File: config.mk
export PLATFORM = ihp-sg13g2
export DESIGN_NAME = wts_channel_mixer_flat
export DESIGN_NICKNAME = d
export VERILOG_FILES = /design/src/rtl/wts_mixer_pkg.sv /design/src/rtl/wts_channel_mixer_if.sv /design/src/rtl/wts_mixer_mul.sv /design/src/rtl/wts_channel_mixer.sv /design/src/flat_wrapper.sv
export SDC_FILE = /design/constraint.sdc
export NUM_CORES = 1
export LEC_CHECK = 0
export BUFFER_PORTS_ARGS = -buffer_cell sg13g2_buf_2
export CAP_MARGIN = 20
export CORE_UTILIZATION = 60
export CTS_BUF_LIST = sg13g2_buf_8
export DETAILED_ROUTE_END_ITERATION = 6
export GPL_ROUTABILITY_DRIVEN = 1
export PLACE_DENSITY = 0.78
export SETUP_SLACK_MARGIN = 0.4
export SYNTH_ARGS = -nofsm -noshare
export SYNTH_HDL_FRONTEND = slang
export SYNTH_HIERARCHICAL = 1
export SYNTH_SLANG_ARGS = --single-unit
File: constraint.sdc
create_clock -name clk -period 5 [get_ports clk]
set_clock_uncertainty 0.2 [all_clocks]
set_input_delay 0 -clock clk [delete_from_list [all_inputs] [get_ports clk]]
set_output_delay 0 -clock clk [all_outputs]
set_load 0.1 [all_outputs]
File: src/rtl/wts_mixer_pkg.sv
// wts_mixer_pkg
// Shared widths and constants for the wave-table channel mixer.
//   WAVE_W    : signed wave-table sample width
//   LEVEL_W   : envelope level width (0 = silent, LEVEL_MAX = full scale)
//   PROD_W    : stage-1 product width (wave x clamped level)
//   ACC_W     : frame accumulator width
//   VOL_W     : master volume width
//   VOL_SHIFT : right shift applied after the master-volume multiply
package wts_mixer_pkg;
  localparam int WAVE_W    = 8;
  localparam int LEVEL_W   = 7;
  localparam int LEVEL_MAX = 64;
  localparam int PROD_W    = 15;
  localparam int ACC_W     = 18;
  localparam int VOL_W     = 4;
  localparam int VOL_SHIFT = 4;
  // acc x {0,vol} never overflows this width.
  localparam int MIX_W     = ACC_W + VOL_W + 1;
endpackage

File: src/rtl/wts_channel_mixer_if.sv
// wts_channel_mixer_if
// Per-slot channel stream into the mixer.
//   ch_valid : a channel slot is presented this cycle
//   ch_first : first channel of a frame (qualified by ch_valid)
//   ch_last  : last channel of a frame (qualified by ch_valid)
//   ch_wave  : signed wave-table sample
//   ch_level : envelope level, 0..64 meaningful, larger values clamp
//   ch_mute  : channel contributes zero
interface wts_channel_mixer_if;
  import wts_mixer_pkg::*;

  logic               ch_valid;
  logic               ch_first;
  logic               ch_last;
  logic [WAVE_W-1:0]  ch_wave;
  logic [LEVEL_W-1:0] ch_level;
  logic               ch_mute;

  modport master (
    output ch_valid, ch_first, ch_last, ch_wave, ch_level, ch_mute
  );

  modport slave (
    input ch_valid, ch_first, ch_last, ch_wave, ch_level, ch_mute
  );
endinterface

File: src/rtl/wts_mixer_mul.sv
// wts_mixer_mul
// Combinational stage-1 multiply: signed wave x clamped unsigned level,
// forced to zero when muted.
//   wave  : signed wave-table sample
//   level : envelope level; values above LEVEL_MAX are treated as LEVEL_MAX
//   mute  : force the product to zero
//   prod  : signed product, range -8192..+8128
module wts_mixer_mul
  import wts_mixer_pkg::*;
(
  input  logic signed [WAVE_W-1:0]  wave,
  input  logic        [LEVEL_W-1:0] level,
  input  logic                      mute,
  output logic signed [PROD_W-1:0]  prod
);

  logic [LEVEL_W-1:0]       eff_level;
  logic signed [PROD_W-1:0] wave_ext;
  logic signed [PROD_W-1:0] level_ext;

  assign eff_level = (level > LEVEL_W'(LEVEL_MAX)) ? LEVEL_W'(LEVEL_MAX) : level;

  // The true product always fits in PROD_W bits, so multiplying at that
  // width loses nothing.
  assign wave_ext  = PROD_W'(wave);
  assign level_ext = $signed(PROD_W'(eff_level));
  assign prod      = mute ? '0 : (wave_ext * level_ext);

endmodule

File: src/rtl/wts_channel_mixer.sv
// wts_channel_mixer
// Sums scaled wave-table channels over a frame of slots, applies a master
// volume and emits one saturated sample per frame.
//   clk            : system clock, rising edge
//   nreset         : asynchronous active-low reset
//   ch             : channel slot stream (slave modport)
//   reg_master_vol : master volume 0..15, sampled when the output is formed
//   sample_out     : signed mixed sample, held between updates
//   sample_valid   : one-cycle pulse when sample_out updates
// Latency: ch_last slot at cycle N -> sample_valid at cycle N+3.
module wts_channel_mixer
  import wts_mixer_pkg::*;
#(
  parameter int OUT_W = 16
) (
  input  logic                    clk,
  input  logic                    nreset,
  wts_channel_mixer_if.slave      ch,
  input  logic [VOL_W-1:0]        reg_master_vol,
  output logic signed [OUT_W-1:0] sample_out,
  output logic                    sample_valid
);

  localparam logic signed [63:0] SAT_MAX = (64'sd1 <<< (OUT_W - 1)) - 64'sd1;
  localparam logic signed [63:0] SAT_MIN = -(64'sd1 <<< (OUT_W - 1));

  // Stage 1: registered product plus frame flags.
  logic signed [PROD_W-1:0] mul_prod;
  logic signed [PROD_W-1:0] s1_prod;
  logic                     s1_valid;
  logic                     s1_first;
  logic                     s1_last;

  // Stage 2: accumulator and a flag saying it now holds a finished frame.
  logic signed [ACC_W-1:0]  acc;
  logic signed [ACC_W-1:0]  acc_next;
  logic                     s2_last;

  logic signed [MIX_W-1:0]  mix_prod;
  logic signed [MIX_W-1:0]  mix;
  logic signed [63:0]       mix_wide;
  logic signed [OUT_W-1:0]  sat_mix;

  wts_mixer_mul u_mul (
    .wave  (ch.ch_wave),
    .level (ch.ch_level),
    .mute  (ch.ch_mute),
    .prod  (mul_prod)
  );

  always_ff @(posedge clk or negedge nreset) begin
    if (!nreset) begin
      s1_valid <= 1'b0;
      s1_first <= 1'b0;
      s1_last  <= 1'b0;
      s1_prod  <= '0;
    end else begin
      s1_valid <= ch.ch_valid;
      // Flags and product only matter with ch_valid; clearing them on idle
      // slots keeps stage 2 from seeing stale flags.
      s1_first <= ch.ch_valid & ch.ch_first;
      s1_last  <= ch.ch_valid & ch.ch_last;
      s1_prod  <= ch.ch_valid ? mul_prod : '0;
    end
  end

  // A slot without ch_first simply keeps adding to whatever is there.
  assign acc_next = s1_first ? ACC_W'(s1_prod) : (acc + ACC_W'(s1_prod));

  always_ff @(posedge clk or negedge nreset) begin
    if (!nreset) begin
      acc     <= '0;
      s2_last <= 1'b0;
    end else begin
      if (s1_valid) begin
        acc <= acc_next;
      end
      s2_last <= s1_valid & s1_last;
    end
  end

  // acc is the finished frame's sum whenever s2_last is set; a following
  // frame's first slot only overwrites acc one cycle later.
  assign mix_prod = MIX_W'(acc) * $signed(MIX_W'(reg_master_vol));
  assign mix      = mix_prod >>> VOL_SHIFT;
  assign mix_wide = 64'(mix);

  always_comb begin
    sat_mix = mix_wide[OUT_W-1:0];
    if (mix_wide > SAT_MAX) begin
      sat_mix = SAT_MAX[OUT_W-1:0];
    end else if (mix_wide < SAT_MIN) begin
      sat_mix = SAT_MIN[OUT_W-1:0];
    end
  end

  always_ff @(posedge clk or negedge nreset) begin
    if (!nreset) begin
      sample_out   <= '0;
      sample_valid <= 1'b0;
    end else begin
      sample_valid <= s2_last;
      if (s2_last) begin
        sample_out <= sat_mix;
      end
    end
  end

endmodule

File: src/flat_wrapper.sv
// flat-port wrapper written by rule: the top's interface ports become plain ports
module wts_channel_mixer_flat import wts_mixer_pkg::*;
#(
  parameter int OUT_W = 16
)
  (clk, nreset, reg_master_vol, sample_out, sample_valid, ch_ch_valid, ch_ch_first, ch_ch_last, ch_ch_wave, ch_ch_level, ch_ch_mute);
  wts_channel_mixer_if ch_i ();
  input  logic clk;
  input  logic nreset;
  input  logic [VOL_W-1:0] reg_master_vol;
  output logic signed [OUT_W-1:0] sample_out;
  output logic sample_valid;
  input wire logic [$bits(ch_i.ch_valid)-1:0] ch_ch_valid;
  input wire logic [$bits(ch_i.ch_first)-1:0] ch_ch_first;
  input wire logic [$bits(ch_i.ch_last)-1:0] ch_ch_last;
  input wire logic [$bits(ch_i.ch_wave)-1:0] ch_ch_wave;
  input wire logic [$bits(ch_i.ch_level)-1:0] ch_ch_level;
  input wire logic [$bits(ch_i.ch_mute)-1:0] ch_ch_mute;
  assign ch_i.ch_valid = ch_ch_valid;
  assign ch_i.ch_first = ch_ch_first;
  assign ch_i.ch_last = ch_ch_last;
  assign ch_i.ch_wave = ch_ch_wave;
  assign ch_i.ch_level = ch_ch_level;
  assign ch_i.ch_mute = ch_ch_mute;
  wts_channel_mixer #(.OUT_W(OUT_W)) u_core (.clk(clk), .nreset(nreset), .ch(ch_i), .reg_master_vol(reg_master_vol), .sample_out(sample_out), .sample_valid(sample_valid));
endmodule
File: ihp-sg13g2_excerpts/config.mk
# Some lines of ihp-sg13g2/config.mk
# The design's config.mk overrides what is set with ?=.
export DONT_USE_CELLS += \
sg13g2_lgcp_1 \
sg13g2_sighold \
sg13g2_slgcp_1 \
sg13g2_dfrbp_2
export IO_PLACER_V ?= Metal2
export IO_PLACER_H ?= Metal3
export CORE_MARGIN ?= 17.5
export PLACE_DENSITY ?= 0.65
export MIN_ROUTING_LAYER    ?= Metal2
export MAX_ROUTING_LAYER    ?= Metal5
File: ihp-sg13g2_excerpts/tech.lef
# Some lines of ihp-sg13g2/lef/sg13g2_tech.lef
LAYER Metal1
  TYPE ROUTING ;
  DIRECTION HORIZONTAL ;
  PITCH 0.42 ;
  WIDTH 0.16 ;
END Metal1
LAYER Metal2
  TYPE ROUTING ;
  DIRECTION VERTICAL ;
  PITCH 0.48 ;
  WIDTH 0.20 ;
END Metal2
LAYER Metal3
  TYPE ROUTING ;
  DIRECTION HORIZONTAL ;
  PITCH 0.42 ;
  WIDTH 0.20 ;
END Metal3
LAYER Metal4
  TYPE ROUTING ;
  DIRECTION VERTICAL ;
  PITCH 0.48 ;
  WIDTH 0.20 ;
END Metal4
LAYER Metal5
  TYPE ROUTING ;
  DIRECTION HORIZONTAL ;
  PITCH 0.42 ;
  WIDTH 0.20 ;
END Metal5
# Some lines of ihp-sg13g2/lef/sg13g2_stdcell.lef
SITE CoreSite
  CLASS CORE ;
  SIZE 0.48 BY 3.78 ;
END CoreSite
File: ihp-sg13g2_excerpts/setRC.tcl
# Some lines of ihp-sg13g2/setRC.tcl
# Resistance in kohm and capacitance in pF, per um of wire. Final timing uses extracted values instead.
set_layer_rc -layer Metal2 -resistance 2.53519E-03 -capacitance 1.69121E-04
set_layer_rc -layer Metal3 -resistance 1.54329E-03 -capacitance 1.82832E-04
set_layer_rc -layer Metal4 -resistance 6.31424E-04 -capacitance 1.66454E-04
set_layer_rc -layer Metal5 -resistance 6.84051E-04 -capacitance 8.57431E-05
set_wire_rc -signal -resistance 2.07259E-03 -capacitance 1.73072E-04
set_wire_rc -clock -resistance 2.48603E-03 -capacitance 1.44812E-04
File: ihp-sg13g2_excerpts/cells.lib
/* Parts of the Liberty data used for synthesis and timing (excerpt, values as in the source).
   Cells: for some kinds of gate, the type with the most instances after synthesis of run 1. Some
   cells of the worst setup path after layout of run 1 are included. Some of that path's arcs have
   their delay table, in full. The other tables are samples, cut to their first index points. Other
   cells, attributes and tables are omitted. */
/* ihp-sg13g2/lib/sg13g2_stdcell_typ_1p20V_25C.lib */
library (sg13g2_stdcell_typ_1p20V_25C) {
  delay_model : table_lookup;
  capacitive_load_unit (1,pf);
  leakage_power_unit : "1pW";
  time_unit : "1ns";
  voltage_unit : "1V";
  nom_temperature : 25;
  nom_voltage : 1.2;
  operating_conditions (sg13g2_stdcell_typ_1p20V_25C) {
    process : 1;
    temperature : 25;
    voltage : 1.2;
  }
  power_lut_template (POWER_7x7ds1) {
    variable_1 : input_transition_time;
    variable_2 : total_output_net_capacitance;
  }
  lu_table_template (TIMING_DELAY_7x7ds1) {
    variable_1 : input_net_transition;
    variable_2 : total_output_net_capacitance;
  }
  cell (sg13g2_a21oi_1) {
    area : 9.072;
    cell_leakage_power : 114.477;
    pin (Y) {
      direction : "output";
      function : "!((A1*A2)+B1)";
    }
    pin (A1) {
      direction : "input";
      capacitance : 0.00301392;
    }
    pin (A2) {
      direction : "input";
      capacitance : 0.00304949;
    }
    pin (B1) {
      direction : "input";
      capacitance : 0.00287829;
    }
  }
  cell (sg13g2_nand2_1) {
    area : 7.2576;
    cell_leakage_power : 81.2456;
    pin (Y) {
      direction : "output";
      function : "!(A*B)";
    }
    pin (A) {
      direction : "input";
      capacitance : 0.00288593;
    }
    pin (B) {
      direction : "input";
      capacitance : 0.00297812;
    }
  }
  cell (sg13g2_nor2_1) {
    area : 7.2576;
    cell_leakage_power : 82.9235;
    pin (Y) {
      direction : "output";
      function : "!(A+B)";
    }
    pin (A) {
      direction : "input";
      capacitance : 0.00304068;
    }
    pin (B) {
      direction : "input";
      capacitance : 0.00291906;
    }
  }
  cell (sg13g2_nor3_1) {
    area : 9.072;
    pin (Y) {
      direction : "output";
      function : "!(A+B+C)";
      timing () {
        related_pin : "B";
        timing_sense : negative_unate;
        timing_type : combinational;
        cell_rise (TIMING_DELAY_7x7ds1) {
          index_1 ("0.0186, 0.0966, 0.174, 0.3294, 0.6408, 1.263, 2.5074");
          index_2 ("0.001, 0.0234, 0.039, 0.0648, 0.108, 0.18, 0.3");
          values ( \
            "0.0713288, 0.270165, 0.406929, 0.632144, 1.00944, 1.63824, 2.68612", \
            "0.0964829, 0.298894, 0.436026, 0.66196, 1.03993, 1.66866, 2.71678", \
            "0.112423, 0.325133, 0.462346, 0.688677, 1.06671, 1.69619, 2.74478", \
            "0.133441, 0.375226, 0.51581, 0.743072, 1.12124, 1.75103, 2.80035", \
            "0.161297, 0.45986, 0.614888, 0.851935, 1.23404, 1.86441, 2.91316", \
            "0.203621, 0.587076, 0.772111, 1.03961, 1.44614, 2.08793, 3.13766", \
            "0.268895, 0.768212, 1.00489, 1.33168, 1.80298, 2.50073, 3.58586" \
          );
        }
      }
    }
    pin (A) {
      direction : "input";
      capacitance : 0.00301098;
    }
    pin (B) {
      direction : "input";
      capacitance : 0.00302226;
    }
    pin (C) {
      direction : "input";
      capacitance : 0.00289876;
    }
  }
  cell (sg13g2_o21ai_1) {
    area : 9.072;
    cell_leakage_power : 126.64;
    pin (Y) {
      direction : "output";
      function : "!((A1+A2)*B1)";
      timing () {
        related_pin : "A1";
        timing_sense : negative_unate;
        timing_type : combinational;
        cell_rise (TIMING_DELAY_7x7ds1) {
          index_1 ("0.0186, 0.0966, 0.174, 0.3294, 0.6408, 1.263, 2.5074");
          index_2 ("0.001, 0.0234, 0.039, 0.0648, 0.108, 0.18, 0.3");
          values ( \
            "0.0668415, 0.223627, 0.330984, 0.508018, 0.804765, 1.29807, 2.12143", \
            "0.0953483, 0.256032, 0.363672, 0.540956, 0.837477, 1.33134, 2.15476", \
            "0.113884, 0.283765, 0.391799, 0.569293, 0.86581, 1.36012, 2.18272", \
            "0.14018, 0.334521, 0.447091, 0.626565, 0.923634, 1.41808, 2.24234", \
            "0.177062, 0.419033, 0.545726, 0.737104, 1.04045, 1.5361, 2.35958", \
            "0.230108, 0.545586, 0.69841, 0.92049, 1.25197, 1.76604, 2.59242", \
            "0.311662, 0.729801, 0.929623, 1.20332, 1.59581, 2.17108, 3.04503" \
          );
        }
      }
    }
    pin (A1) {
      direction : "input";
      capacitance : 0.00337155;
    }
    pin (A2) {
      direction : "input";
      capacitance : 0.0033406;
    }
    pin (B1) {
      direction : "input";
      capacitance : 0.00320963;
    }
  }
  cell (sg13g2_xnor2_1) {
    area : 14.5152;
    cell_leakage_power : 194.767;
    pin (Y) {
      direction : "output";
      function : "!(A^B)";
      timing () {
        related_pin : "B";
        timing_sense : non_unate;
        timing_type : combinational;
        cell_rise (TIMING_DELAY_7x7ds1) {
          index_1 ("0.0186, 0.0966, 0.174, 0.3294, 0.6408, 1.263, 2.5074");
          index_2 ("0.001, 0.0234, 0.039, 0.0648, 0.108, 0.18, 0.3");
          values ( \
            "0.04714, 0.18021, 0.270233, 0.418857, 0.667403, 1.08137, 1.77114", \
            "0.0754391, 0.216223, 0.306536, 0.455278, 0.70431, 1.11826, 1.80917", \
            "0.0931871, 0.250497, 0.341779, 0.490536, 0.739384, 1.15429, 1.84316", \
            "0.117208, 0.310498, 0.410206, 0.56315, 0.812356, 1.22616, 1.91621", \
            "0.149833, 0.402467, 0.524303, 0.697577, 0.959387, 1.37655, 2.06584", \
            "0.191337, 0.52849, 0.685582, 0.903255, 1.20989, 1.66133, 2.36013", \
            "0.243792, 0.692733, 0.905899, 1.19166, 1.58563, 2.13011, 2.91259" \
          );
        }
      }
      internal_power () {
        related_pin : "B";
        rise_power (POWER_7x7ds1) {
          index_1 ("0.0186, 0.0966");
          index_2 ("0.001, 0.0234, 0.039");
          values ( \
            "0.00795466, 0.0079216, 0.00774113", \
            "0.00761747, 0.00777512, 0.00773681" \
          );
        }
      }
    }
    pin (A) {
      direction : "input";
      capacitance : 0.00562179;
    }
    pin (B) {
      direction : "input";
      capacitance : 0.00508831;
    }
  }
}
# ---- Word level (Yosys, flattened, before mapping)
# Cells that the tools add are included.
dict set report totals {
  ff_bits 54
  elab_cells 23
  input_bits 25
  out_inout_bits 17
}
dict set report classes {
  bitwise 3
  n_lt_le_gt_ge 3
  mux 6
  n_addsub 1
  n_mul 2
}
# operator n
set op_table {}
lappend op_table {{16-bit two-way mux} 2}
lappend op_table {{15-bit two-way mux} 2}
lappend op_table {{18-bit by 5-bit multiplier with 23-bit output} 1}
lappend op_table {{19-bit by 16-bit > comparator with 1-bit output, second input constant} 1}
lappend op_table {{19-bit by 16-bit less-than comparator with 1-bit output, second input constant} 1}
lappend op_table {{18-bit by 15-bit adder with 18-bit output} 1}
lappend op_table {{18-bit two-way mux} 1}
lappend op_table {{8-bit by 8-bit multiplier with 15-bit output} 1}
lappend op_table {{7-bit > comparator, second input constant} 1}
lappend op_table {{7-bit two-way mux} 1}
lappend op_table {{1-bit bitwise AND} 3}

# ---- Depth between registers and ports, before layout
# Gate-level depths: netlist of run 1.
dict set report depth {
  ltp_word 5
  ltp_mapped 24
  depth_no_buf 17
}

# ---- Hierarchy
# Netlist of run 1, hierarchy kept.
# mod area_each_um2 cells_each seq_area_each_um2 n_inst
set by_module_without_submodules {}
lappend by_module_without_submodules {wts_channel_mixer 11189.5 943 2645.4 1}
lappend by_module_without_submodules {wts_mixer_mul 4945.8 478 0.0 1}

# ---- Worst setup path before layout of run 1
# No wires, ideal clock.
dict set report synth_path {
  path_kind {register -> register}
  from {register u_core.acc[1]}
  to {register u_core.sample_out[10]}
  arrival_time_ns 2.523
  path_stages_with_launch 22
  slack_ns 2.154
  setup_ns 0.123
  cell_sequence {dfrbpq_1 -> buf_4 -> buf_8 -> nand3b_1 -> a22oi_1 -> xnor2_1 -> xor2_1 -> xor2_1 -> a221oi_1 -> or3_1 -> a221oi_1 -> o21ai_1 -> a221oi_1 -> a21o_1 -> a21oi_2 -> o21ai_1 -> xnor2_1 -> nor2_1 -> o21ai_1 -> buf_4 -> buf_16 -> o21ai_1}
}
dict set report synth_via {
  elab_chain_len 4
  word_cells_on_any_way 5
  classes_between {mul (1); order compare (2); mux (2)}
}
# item line_no
set synth_rtl {}
lappend synth_rtl {{start: declaration} wts_channel_mixer.sv:35} ;# logic signed [ACC_W-1:0] acc;
lappend synth_rtl {{start signal: assignment} wts_channel_mixer.sv:76} ;# acc <= acc_next;
lappend synth_rtl {{18-bit by 5-bit multiplier with 23-bit output (*)} wts_channel_mixer.sv:84} ;# assign mix_prod = MIX_W'(acc) * $signed(MIX_W'(reg_master_vol));
lappend synth_rtl {{19-bit by 16-bit less-than comparator with 1-bit output} wts_channel_mixer.sv:92} ;# end else if (mix_wide < SAT_MIN) begin
lappend synth_rtl {{16-bit two-way mux} wts_channel_mixer.sv:92}
lappend synth_rtl {{16-bit two-way mux (*)} wts_channel_mixer.sv:90} ;# if (mix_wide > SAT_MAX) begin
lappend synth_rtl {{end signal: assignment} wts_channel_mixer.sv:104} ;# sample_out <= sat_mix;
lappend synth_rtl {{end: declaration} wts_channel_mixer.sv:20} ;# output logic signed [OUT_W-1:0] sample_out,
# Every way passes the cells marked *; elsewhere a longest branch is shown, timed or not.
# A chain may end at the register's enable or synchronous reset.

# ---- Final worst setup path of run 1
dict set report layout_path {
  from {register u_core.acc[1]}
  to {register u_core.sample_out[8]}
}
# The elaborated chain is that of the path after synthesis.

# ---- The excerpt's cells in the synthesized netlist of run 1
# lib_cell n total_area_um2
set synth_cell_usage {}
lappend synth_cell_usage {nand2_1 191 1386.2}
lappend synth_cell_usage {o21ai_1 165 1496.9}
lappend synth_cell_usage {nor2_1 133 965.3}
lappend synth_cell_usage {a21oi_1 112 1016.1}
lappend synth_cell_usage {xnor2_1 110 1596.7}
lappend synth_cell_usage {nor3_1 35 317.5}
lappend synth_cell_usage {{other types (31)} 675 9356.6}
lappend synth_cell_usage {{all cells} 1421 16135.2}

# ---- Worst setup path after layout of run 1, arc by arc
# With extracted wires. A load is pins plus wire; the timer also models wire resistance, so a delay can differ from the table's value at that load.
dict set report layout_path_start {
  path_kind {register -> register}
  launch_clock_arrival_ns 0.1781
}
# lib_cell pins edges wire_delay_in_ns input_transition_ns fanout output_load_pF arc_delay_ns
set layout_arcs {}
lappend layout_arcs {dfrbpq_1 CLK->Q rise->rise 0.0000 0.0320 8 0.0336 0.2564}
lappend layout_arcs {buf_1 A->X rise->rise 0.0002 0.1417 8 0.0355 0.1954}
lappend layout_arcs {nand2_1 B->Y rise->fall 0.0002 0.1503 3 0.0149 0.1425}
lappend layout_arcs {nor3_1 B->Y fall->rise 0.0000 0.1081 6 0.0285 0.3473}
lappend layout_arcs {nand3_1 B->Y rise->fall 0.0004 0.3791 1 0.0069 0.1764}
lappend layout_arcs {o21ai_1 B1->Y fall->rise 0.0001 0.1215 3 0.0122 0.1063}
lappend layout_arcs {a221oi_1 B1->Y rise->fall 0.0001 0.1527 2 0.0104 0.1412}
lappend layout_arcs {or3_1 B->X fall->fall 0.0002 0.1470 1 0.0048 0.1828}
lappend layout_arcs {a221oi_1 B2->Y fall->rise 0.0000 0.0400 4 0.0184 0.2706}
lappend layout_arcs {o21ai_1 A2->Y rise->fall 0.0004 0.2857 2 0.0080 0.1317}
lappend layout_arcs {a221oi_1 B2->Y fall->rise 0.0001 0.0867 2 0.0107 0.2197}
lappend layout_arcs {a21o_1 B1->X rise->rise 0.0001 0.1960 1 0.0096 0.1396}
lappend layout_arcs {a21oi_2 A2->Y rise->fall 0.0002 0.0546 1 0.0091 0.0716}
lappend layout_arcs {o21ai_1 A1->Y fall->rise 0.0002 0.0569 1 0.0056 0.1132}
lappend layout_arcs {xnor2_1 B->Y rise->rise 0.0000 0.0933 2 0.0108 0.1354}
lappend layout_arcs {nor2_1 B->Y rise->fall 0.0001 0.1215 1 0.0045 0.0601}
lappend layout_arcs {o21ai_1 A2->Y fall->rise 0.0000 0.0419 8 0.0349 0.3058}
lappend layout_arcs {buf_1 A->X rise->rise 0.0003 0.3656 8 0.0356 0.2418}
lappend layout_arcs {o21ai_1 A1->Y rise->fall 0.0001 0.1520 1 0.0024 0.0924}
dict set report layout_path_end {
  arrival_time_ns 3.5110
  t_required_ns 4.8555
  slack_ns 1.3445
}

==> impl_metrics.csv, run 1 <==
group,metric,value,unit
status,status,"completed",
power,power_leakage,704,nW
drt,routed_wirelength,28400,um
timing,fin_crit_sh,73.1,%
clocking,cts_tree,"done",
setup_path,critPathMaxStageDelay,350,ps
cells_and_area,drive_gt1_share,4.44,%
yosys,synthesis.yosys.warnings,5,
timing,post-route-min-period,3660,ps
yosys,synth_nets,1446,
placed_design,detailed_place_hpwl,23000,um
cells_and_area,design.final.nets,1488,
floorplan,inserted_tap_cell_count,0,
clocking,max-clock-path-buffers,2,
drt,detail_route.wl_per_cell,19.4,um
clocking,tritoncts_num_sinks,54,
global_route,wire_length_of_the_first_global_routing_pass,47900,um
yosys,synth-main-ff-cell,"dfrbpq_1",
timing,grt_setup_unrepaired,"no",
setup_path,critPathKind,"flop to flop",
yosys,syn-cell-area,0.0161,sq mm
min_path,hold_class,"primary input to flop",
drt,antenna_left,0,
timing,slew_viol_final,0,
flow_run,drv.max_cap_violation_count,0,
drt,first_pass_iters,5,
drt,dr_total_vias,9317,
floorplan,placement_rows,43,
floorplan,die_width,199,um
cells_and_area,n_antenna_cell,0,
clocking,cts_resized,0,
clocking,clk_latency,180,ps
setup_path,critPathCaptureType,"flop",
floorplan,top_level_ports,42,
cells_and_area,final_core_utilization,61.1,%
drt,drt_drc_violations_left,0,
clocking,cts_inserted_buffers,9,
timing,final_critical_path_setup_slack,1340,ps
yosys,ys_types,37,
clocking,cts_setup_buffers,0,
timing,fin_tns_setup,0,ps
cells_and_area,fin_area,0.0163,sq mm
timing,setup_violations,0,
placed_design,finalWeightedCongestion,0.515,
floorplan,core_area,0.0266,sq mm
drt,detail_route.vias_per_cell,6.37,
placed_design,place_worst_setup_slack,1390,ps
floorplan,die_height,199,um
timing,achievable-frequency,0.274,GHz
cells_and_area,flow.area_growth_from_synthesis,0.776,%
global_route,first_global_vias,8560,
setup_path,cp_num_buf_inv,2,
yosys,post_synth_top_area_cell,"dfrbpq_1",
setup_path,timing.critical_path.required,4860,ps
clocking,cts.reportedPaths.clkPinSlew,30,ps
setup_path,biggest_fanout_along_the_worst_timing_path,8,
global_route,grt_usage,9.53,%
drt,drt_first_iter_violations,474,
clocking,ctsRootBufferMaster,"buf_8",
setup_path,worst_path_max_delay_cell,"nor3_1",
yosys,synth.most_common_cell,"nand2_1",
yosys,synth.area.top_cells,"dfrbpq_1, xnor2_1, o21ai_1",
setup_path,cpLargestDelayFamily,"compound AO/OA/AOI/OAI gates",
floorplan,floorplan.die_area,0.0396,sq mm
placed_design,numPortBuffers,41,
timing,finalHoldViolCount,0,
yosys,synth.yosys.seq_area_share,16.4,%
yosys,top_cell_type_s_share_of_synthesized_area,16.4,%
power,finalPower,2.75,mW
yosys,yosys_register_bits,54,
global_route,pin_count_of_the_biggest_net_entering_global_routing,9,
global_route,global_route.overflow_total,0,
clocking,htree_num_levels,3,
yosys,post_synth_inst_count,1421,
global_route,grt_antenna_before_repair,0,
timing,relSlewSlack,82.6,%
timing,worst-slew-pin-transition,437,ps
placed_design,post_dp_cell_area,0.0159,sq mm
timing,max_fanout_violation_count,0,
power,power-per-cell-area,169,mW/mm^2
floorplan,start_util,60.7,%
yosys,ys_top_cells_by_count,"nand2_1, o21ai_1, nor2_1",
clocking,cts-hold-fix-buffers,10,
setup_path,worstSetupStartpointType,"flop",
setup_path,cp_common_cell,"o21ai_1",
setup_path,worst_path_cell_chain,"buf_1, nand2_1, nor3_1, nand3_1, o21ai_1, a221oi_1, or3_1, a221oi_1, o21ai_1, a221oi_1, a21o_1, a21oi_2, o21ai_1, xnor2_1, nor2_1, o21ai_1, buf_1, o21ai_1",
yosys,postSynthAreaPerCell,11.4,sq um
setup_path,arrival,3510,ps
power,irDropWorstVdd,7.57,mV
-- layout make-up --
class | count | area [sq um]
Fill cell | 1556 | 10300
Inverter | 63 | 345
Multi-Input combinational cell | 1188 | 11800
Clock inverter | 2 | 10.9
Clock buffer | 9 | 212
Sequential cell | 54 | 2650
Timing Repair Buffer | 147 | 1230
-- registers in the layout, summed over array words and instances (netlist names) --
signal	cells
u_core/s1_first	1
u_core/s2_last	1
u_core/sample_out	16
u_core/s1_valid	1
u_core/sample_valid	1
u_core/acc	18
u_core/s1_last	1
u_core/s1_prod	15
-- worst reg2reg max path, stage by stage, from the launching register on --
cell and delay (ps):
dfrbpq_1 260, buf_1 200, nand2_1 140, nor3_1 350, nand3_1 180, o21ai_1 110, a221oi_1 140, or3_1 180
a221oi_1 270, o21ai_1 130, a221oi_1 220, a21o_1 140, a21oi_2 70, o21ai_1 110, xnor2_1 140, nor2_1 60
o21ai_1 310, buf_1 240, o21ai_1 90
-- routing by layer --
layer | vias up | GRT usage, % | wire, um
Metal5 | - | 0 | 0
Metal4 | 0 | 0.257 | 1700
Metal3 | 307 | 13.1 | 11000
Metal2 | 4070 | 26.2 | 15700
Metal1 | 4940 | - | -
-- path summary, 6_finish.rpt --
path / cells past startpoint / from / slack (ps) / endpoint
setup / recovery: 18 / u_core/acc[1]$_DFFE_PN0P_ / 1340 / u_core/sample_out[8]$_DFFE_PN0P_
setup reg to reg: 18 / u_core/acc[1]$_DFFE_PN0P_ / 1340 / u_core/sample_out[8]$_DFFE_PN0P_
min in group asynchronous: 2 / nreset / 180 / u_core/s1_prod[2]$_DFF_PN0_
hold reg to reg: 1 / u_core/s1_last$_DFF_PN0_ / 60 / u_core/s2_last$_DFF_PN0_
max in group asynchronous: 5 / nreset / 3620 / u_core/acc[14]$_DFFE_PN0P_
hold / removal: 6 / ch_ch_wave[7] / 20 / u_core/s1_prod[13]$_DFF_PN0_
-- through the flow --
step / hold WS [ps] / std cells
after floorplan: -168 / 1421
after global placement: -42.3 / 1442
after detailed placement: -42.7 / 1442
after CTS: 9.66 / 1463
after global routing: 45.7 / 1463
final: 23.5 / 1463
-- cell usage in the layout, fill, tap and decap left out, types with 6 or more instances in the layout --
cell | netlist | final
and2_1 | 56 | 56
a21oi_2 | 6 | 6
dfrbpq_1 | 54 | 54
nor2b_1 | 34 | 34
buf_1 | 65 | 96
o21ai_1 | 165 | 165
nand2_1 | 191 | 191
and3_1 | 7 | 7
a21oi_1 | 112 | 112
inv_1 | 62 | 64
dlygate4sd3_1 | 0 | 10
xor2_1 | 44 | 44
a22oi_1 | 54 | 54
buf_8 | 12 | 9
nor4_1 | 9 | 9
nand3b_1 | 17 | 17
a21o_1 | 37 | 37
or2_1 | 22 | 22
xnor2_1 | 110 | 110
nor3_1 | 35 | 35
nand3_1 | 40 | 40
buf_2 | 21 | 41
mux2_1 | 21 | 21
nand2b_1 | 33 | 33
nand4_1 | 27 | 27
a221oi_1 | 14 | 14
nor2_1 | 133 | 133
-- power by group --
group,switching [mW],internal (mW),total [mW]
clock,0.110,0.134,0.244
combinational,1.07,0.615,1.68
sequential,0.0725,0.750,0.823
total,1.25,1.50,2.75
-- cells by family after synthesis --
| logic type | after synthesis | synth area share, % |
|---|---|---|
| compound gates | 388 | 23.9 |
| simple gates | 625 | 33.1 |
| xor+xnor | 154 | 13.9 |
| flops | 54 | 16.4 |
| mux | 21 | 2.36 |
| buf+inv | 179 | 10.4 |
(Power assumes the default switching activity.)
==> run 2: changes to the inputs <==
==> constraint.sdc (replaced) <==
create_clock -name clk -period 3.8 [get_ports clk]
set_clock_uncertainty 0.2 [all_clocks]
set_input_delay 0 -clock clk [delete_from_list [all_inputs] [get_ports clk]]
set_output_delay 0 -clock clk [all_outputs]
set_load 0.1 [all_outputs]
==> run 2 against run 1 <==
Sequential share of layout area is 0.17 points lower; critical path type unchanged; critical path depth is 2 higher; clock power rose by 34%; flip-flop and latch count stayed put; power grew 33%; worst hold slack worse by 1.9 ps; final cell count increased by 1.4%; global-route usage increased by 0.11 points; register-to-register slack got worse by 750 ps; first-iteration DRC count rose by 35%; non-clock buffer count increased by 20.
==> impl_metrics.csv, run 2 (same netlist as run 1, synthesis figures left out) <==
group,metric,value,unit
status,status,"completed",
min_path,hold_class,"primary input to flop",
clocking,clk_latency,180,ps
timing,fin_crit_sh,84.5,%
timing,post-route-min-period,3210,ps
floorplan,top_level_ports,42,
setup_path,cpLargestDelayFamily,"compound AO/OA/AOI/OAI gates",
global_route,first_global_vias,8764,
cells_and_area,mostFrequentLayoutCell,"nand2_1",
timing,slew_viol_final,0,
floorplan,floorplan.die_area,0.0396,sq mm
cells_and_area,final_core_utilization,61.8,%
timing,grt_setup_unrepaired,"yes",
timing,worst-slew-pin-transition,456,ps
clocking,cts_inserted_buffers,9,
drt,detail_route.vias_per_cell,6.46,
cells_and_area,area.sequential,0.00265,sq mm
cells_and_area,design.final.nets,1508,
floorplan,die_width,199,um
clocking,ctsRootBufferMaster,"buf_8",
placed_design,finalWeightedCongestion,0.507,
drt,routed_wirelength,28700,um
min_path,timing.hold.worst_path_depth,6,
cells_and_area,number_of_flip_flops_under_the_largest_register_name,18,
power,power-per-cell-area,223,mW/mm^2
cells_and_area,filler_cell_count,1525,
drt,drt_first_iter_violations,642,
floorplan,core_area,0.0266,sq mm
floorplan,inserted_tap_cell_count,0,
global_route,grt_usage,9.64,%
clocking,max-clock-path-buffers,2,
floorplan,placement_rows,43,
cells_and_area,flow.area_growth_from_synthesis,1.97,%
cells_and_area,multiInputGateArea,0.0118,sq mm
setup_path,critPathKind,"flop to flop",
drt,detail_route.wl_per_cell,19.3,um
placed_design,place_worst_setup_slack,255,ps
flow_run,drv.max_cap_violation_count,0,
setup_path,worst_path_cell_chain,"buf_1, nor2b_1, a21oi_2, a21o_1, and4_1, o21ai_1, a221oi_1, or3_1, a221oi_1, buf_2, o21ai_1, a221oi_1, a21o_1, a21oi_2, o21ai_1, xnor2_1, nor2_1, o21ai_1, buf_2, o21ai_1",
timing,final_critical_path_setup_slack,590,ps
cells_and_area,most-common-layout-cells,"nand2_1, o21ai_1, nor2_1, a21oi_1, xnor2_1",
setup_path,critical_path_depth,20,
setup_path,rr_worst_depth,20,
setup_path,cp_num_buf_inv,3,
global_route,wire_length_of_the_first_global_routing_pass,48400,um
global_route,grt_antenna_before_repair,0,
setup_path,cp_common_cell,"o21ai_1",
setup_path,timing.critical_path.required,3660,ps
clocking,tritoncts_num_sinks,54,
drt,first_pass_iters,5,
global_route,pin_count_of_the_biggest_net_entering_global_routing,9,
setup_path,critPathCaptureType,"flop",
timing,max_fanout_violation_count,0,
drt,dr_total_vias,9585,
placed_design,numPortBuffers,41,
timing,fin_tns_setup,0,ps
floorplan,die_height,199,um
clocking,cts_tree,"done",
cells_and_area,top_register,"u_core/acc",
setup_path,biggest_fanout_along_the_worst_timing_path,8,
power,finalPower,3.66,mW
drt,drt_drc_violations_left,0,
timing,finalHoldViolCount,0,
power,power_leakage,700,nW
placed_design,detailed_place_hpwl,23000,um
clocking,cts.reportedPaths.clkPinSlew,30,ps
floorplan,start_util,60.7,%
setup_path,worstSetupStartpointType,"flop",
setup_path,critPathMaxStageDelay,250,ps
setup_path,worst_path_max_delay_cell,"dfrbpq_1",
power,irDropWorstVdd,8.36,mV
timing,relSlewSlack,81.8,%
clocking,htree_num_levels,3,
setup_path,arrival,3070,ps
timing,setup_violations,0,
cells_and_area,drive_gt1_share,5.46,%
drt,antenna_left,0,
timing,achievable-frequency,0.311,GHz
cells_and_area,top_regs,"u_core/acc x18, u_core/sample_out x16, u_core/s1_prod x15",
global_route,global_route.overflow_total,0,
cells_and_area,n_antenna_cell,0,
## run 2: changes by cell type in the layout (fill, tap and decap cells not counted), sizes merged
cell,before,now
buf,146,166
## run 2: metrics by stage
stage | hold slack (ps) | instances | cell area, sq um
global route | 62.3 | 1483 | 16500
CTS | 14.3 | 1469 | 16300
global placement | -42.5 | 1447 | 15900
finish | 21.6 | 1483 | 16500
floorplan | -168 | 1421 | 16100
detailed placement | -42.3 | 1447 | 15900
## run 2: repair_timing
item                                   in CTS  in global routing
hold buffers                               10                  0
endpoints found under the hold margin      23                  0
setup buffers                               1                 14
pin swaps                                   1                 11
setup endpoints to repair                   8                 19
gates resized for setup                     0                 12
## run 2: path summary, 6_finish.rpt
kind,from,endpoint,slack [ps]
max,u_core/acc[0]$_DFFE_PN0P_,u_core/sample_out[12]$_DFFE_PN0P_,590
min,ch_ch_wave[7],u_core/s1_prod[13]$_DFF_PN0_,20
max in group asynchronous,nreset,u_core/acc[14]$_DFFE_PN0P_,2390
max reg2reg,u_core/acc[0]$_DFFE_PN0P_,u_core/sample_out[12]$_DFFE_PN0P_,590
min in group asynchronous,nreset,u_core/s1_prod[3]$_DFF_PN0_,190
min reg2reg,u_core/s2_last$_DFF_PN0_,u_core/sample_valid$_DFF_PN0_,60
## run 2: layout make-up
class | count | area share [%]
clock inverter | 2 | 0.0662
timing repair buffer | 167 | 8.56
clock buffer | 9 | 1.29
multi-input combinational | 1188 | 71.9
sequential | 54 | 16.1
inverter | 63 | 2.10
## run 2: layer usage
layer	up-vias	wire, um	global-route usage, %
Metal1	4991	-	-
Metal2	4236	15800	26.7
Metal3	352	11100	13.1
Metal4	6	1720	0.280
Metal5	-	37	0
## run 2: tightest hold or removal path: cells and delay by family
| family | cells | cell delay, ps |
|---|---|---|
| compound gates | 1 | 60 |
| buf+inv | 1 | 100 |
| simple gates | 4 | 210 |
## run 2: where the power goes
| group | switching, mW | internal [mW] |
|---|---|---|
| registers | 0.0941 | 0.988 |
| clock network | 0.150 | 0.176 |
| logic | 1.42 | 0.833 |
| total | 1.66 | 2.00 |
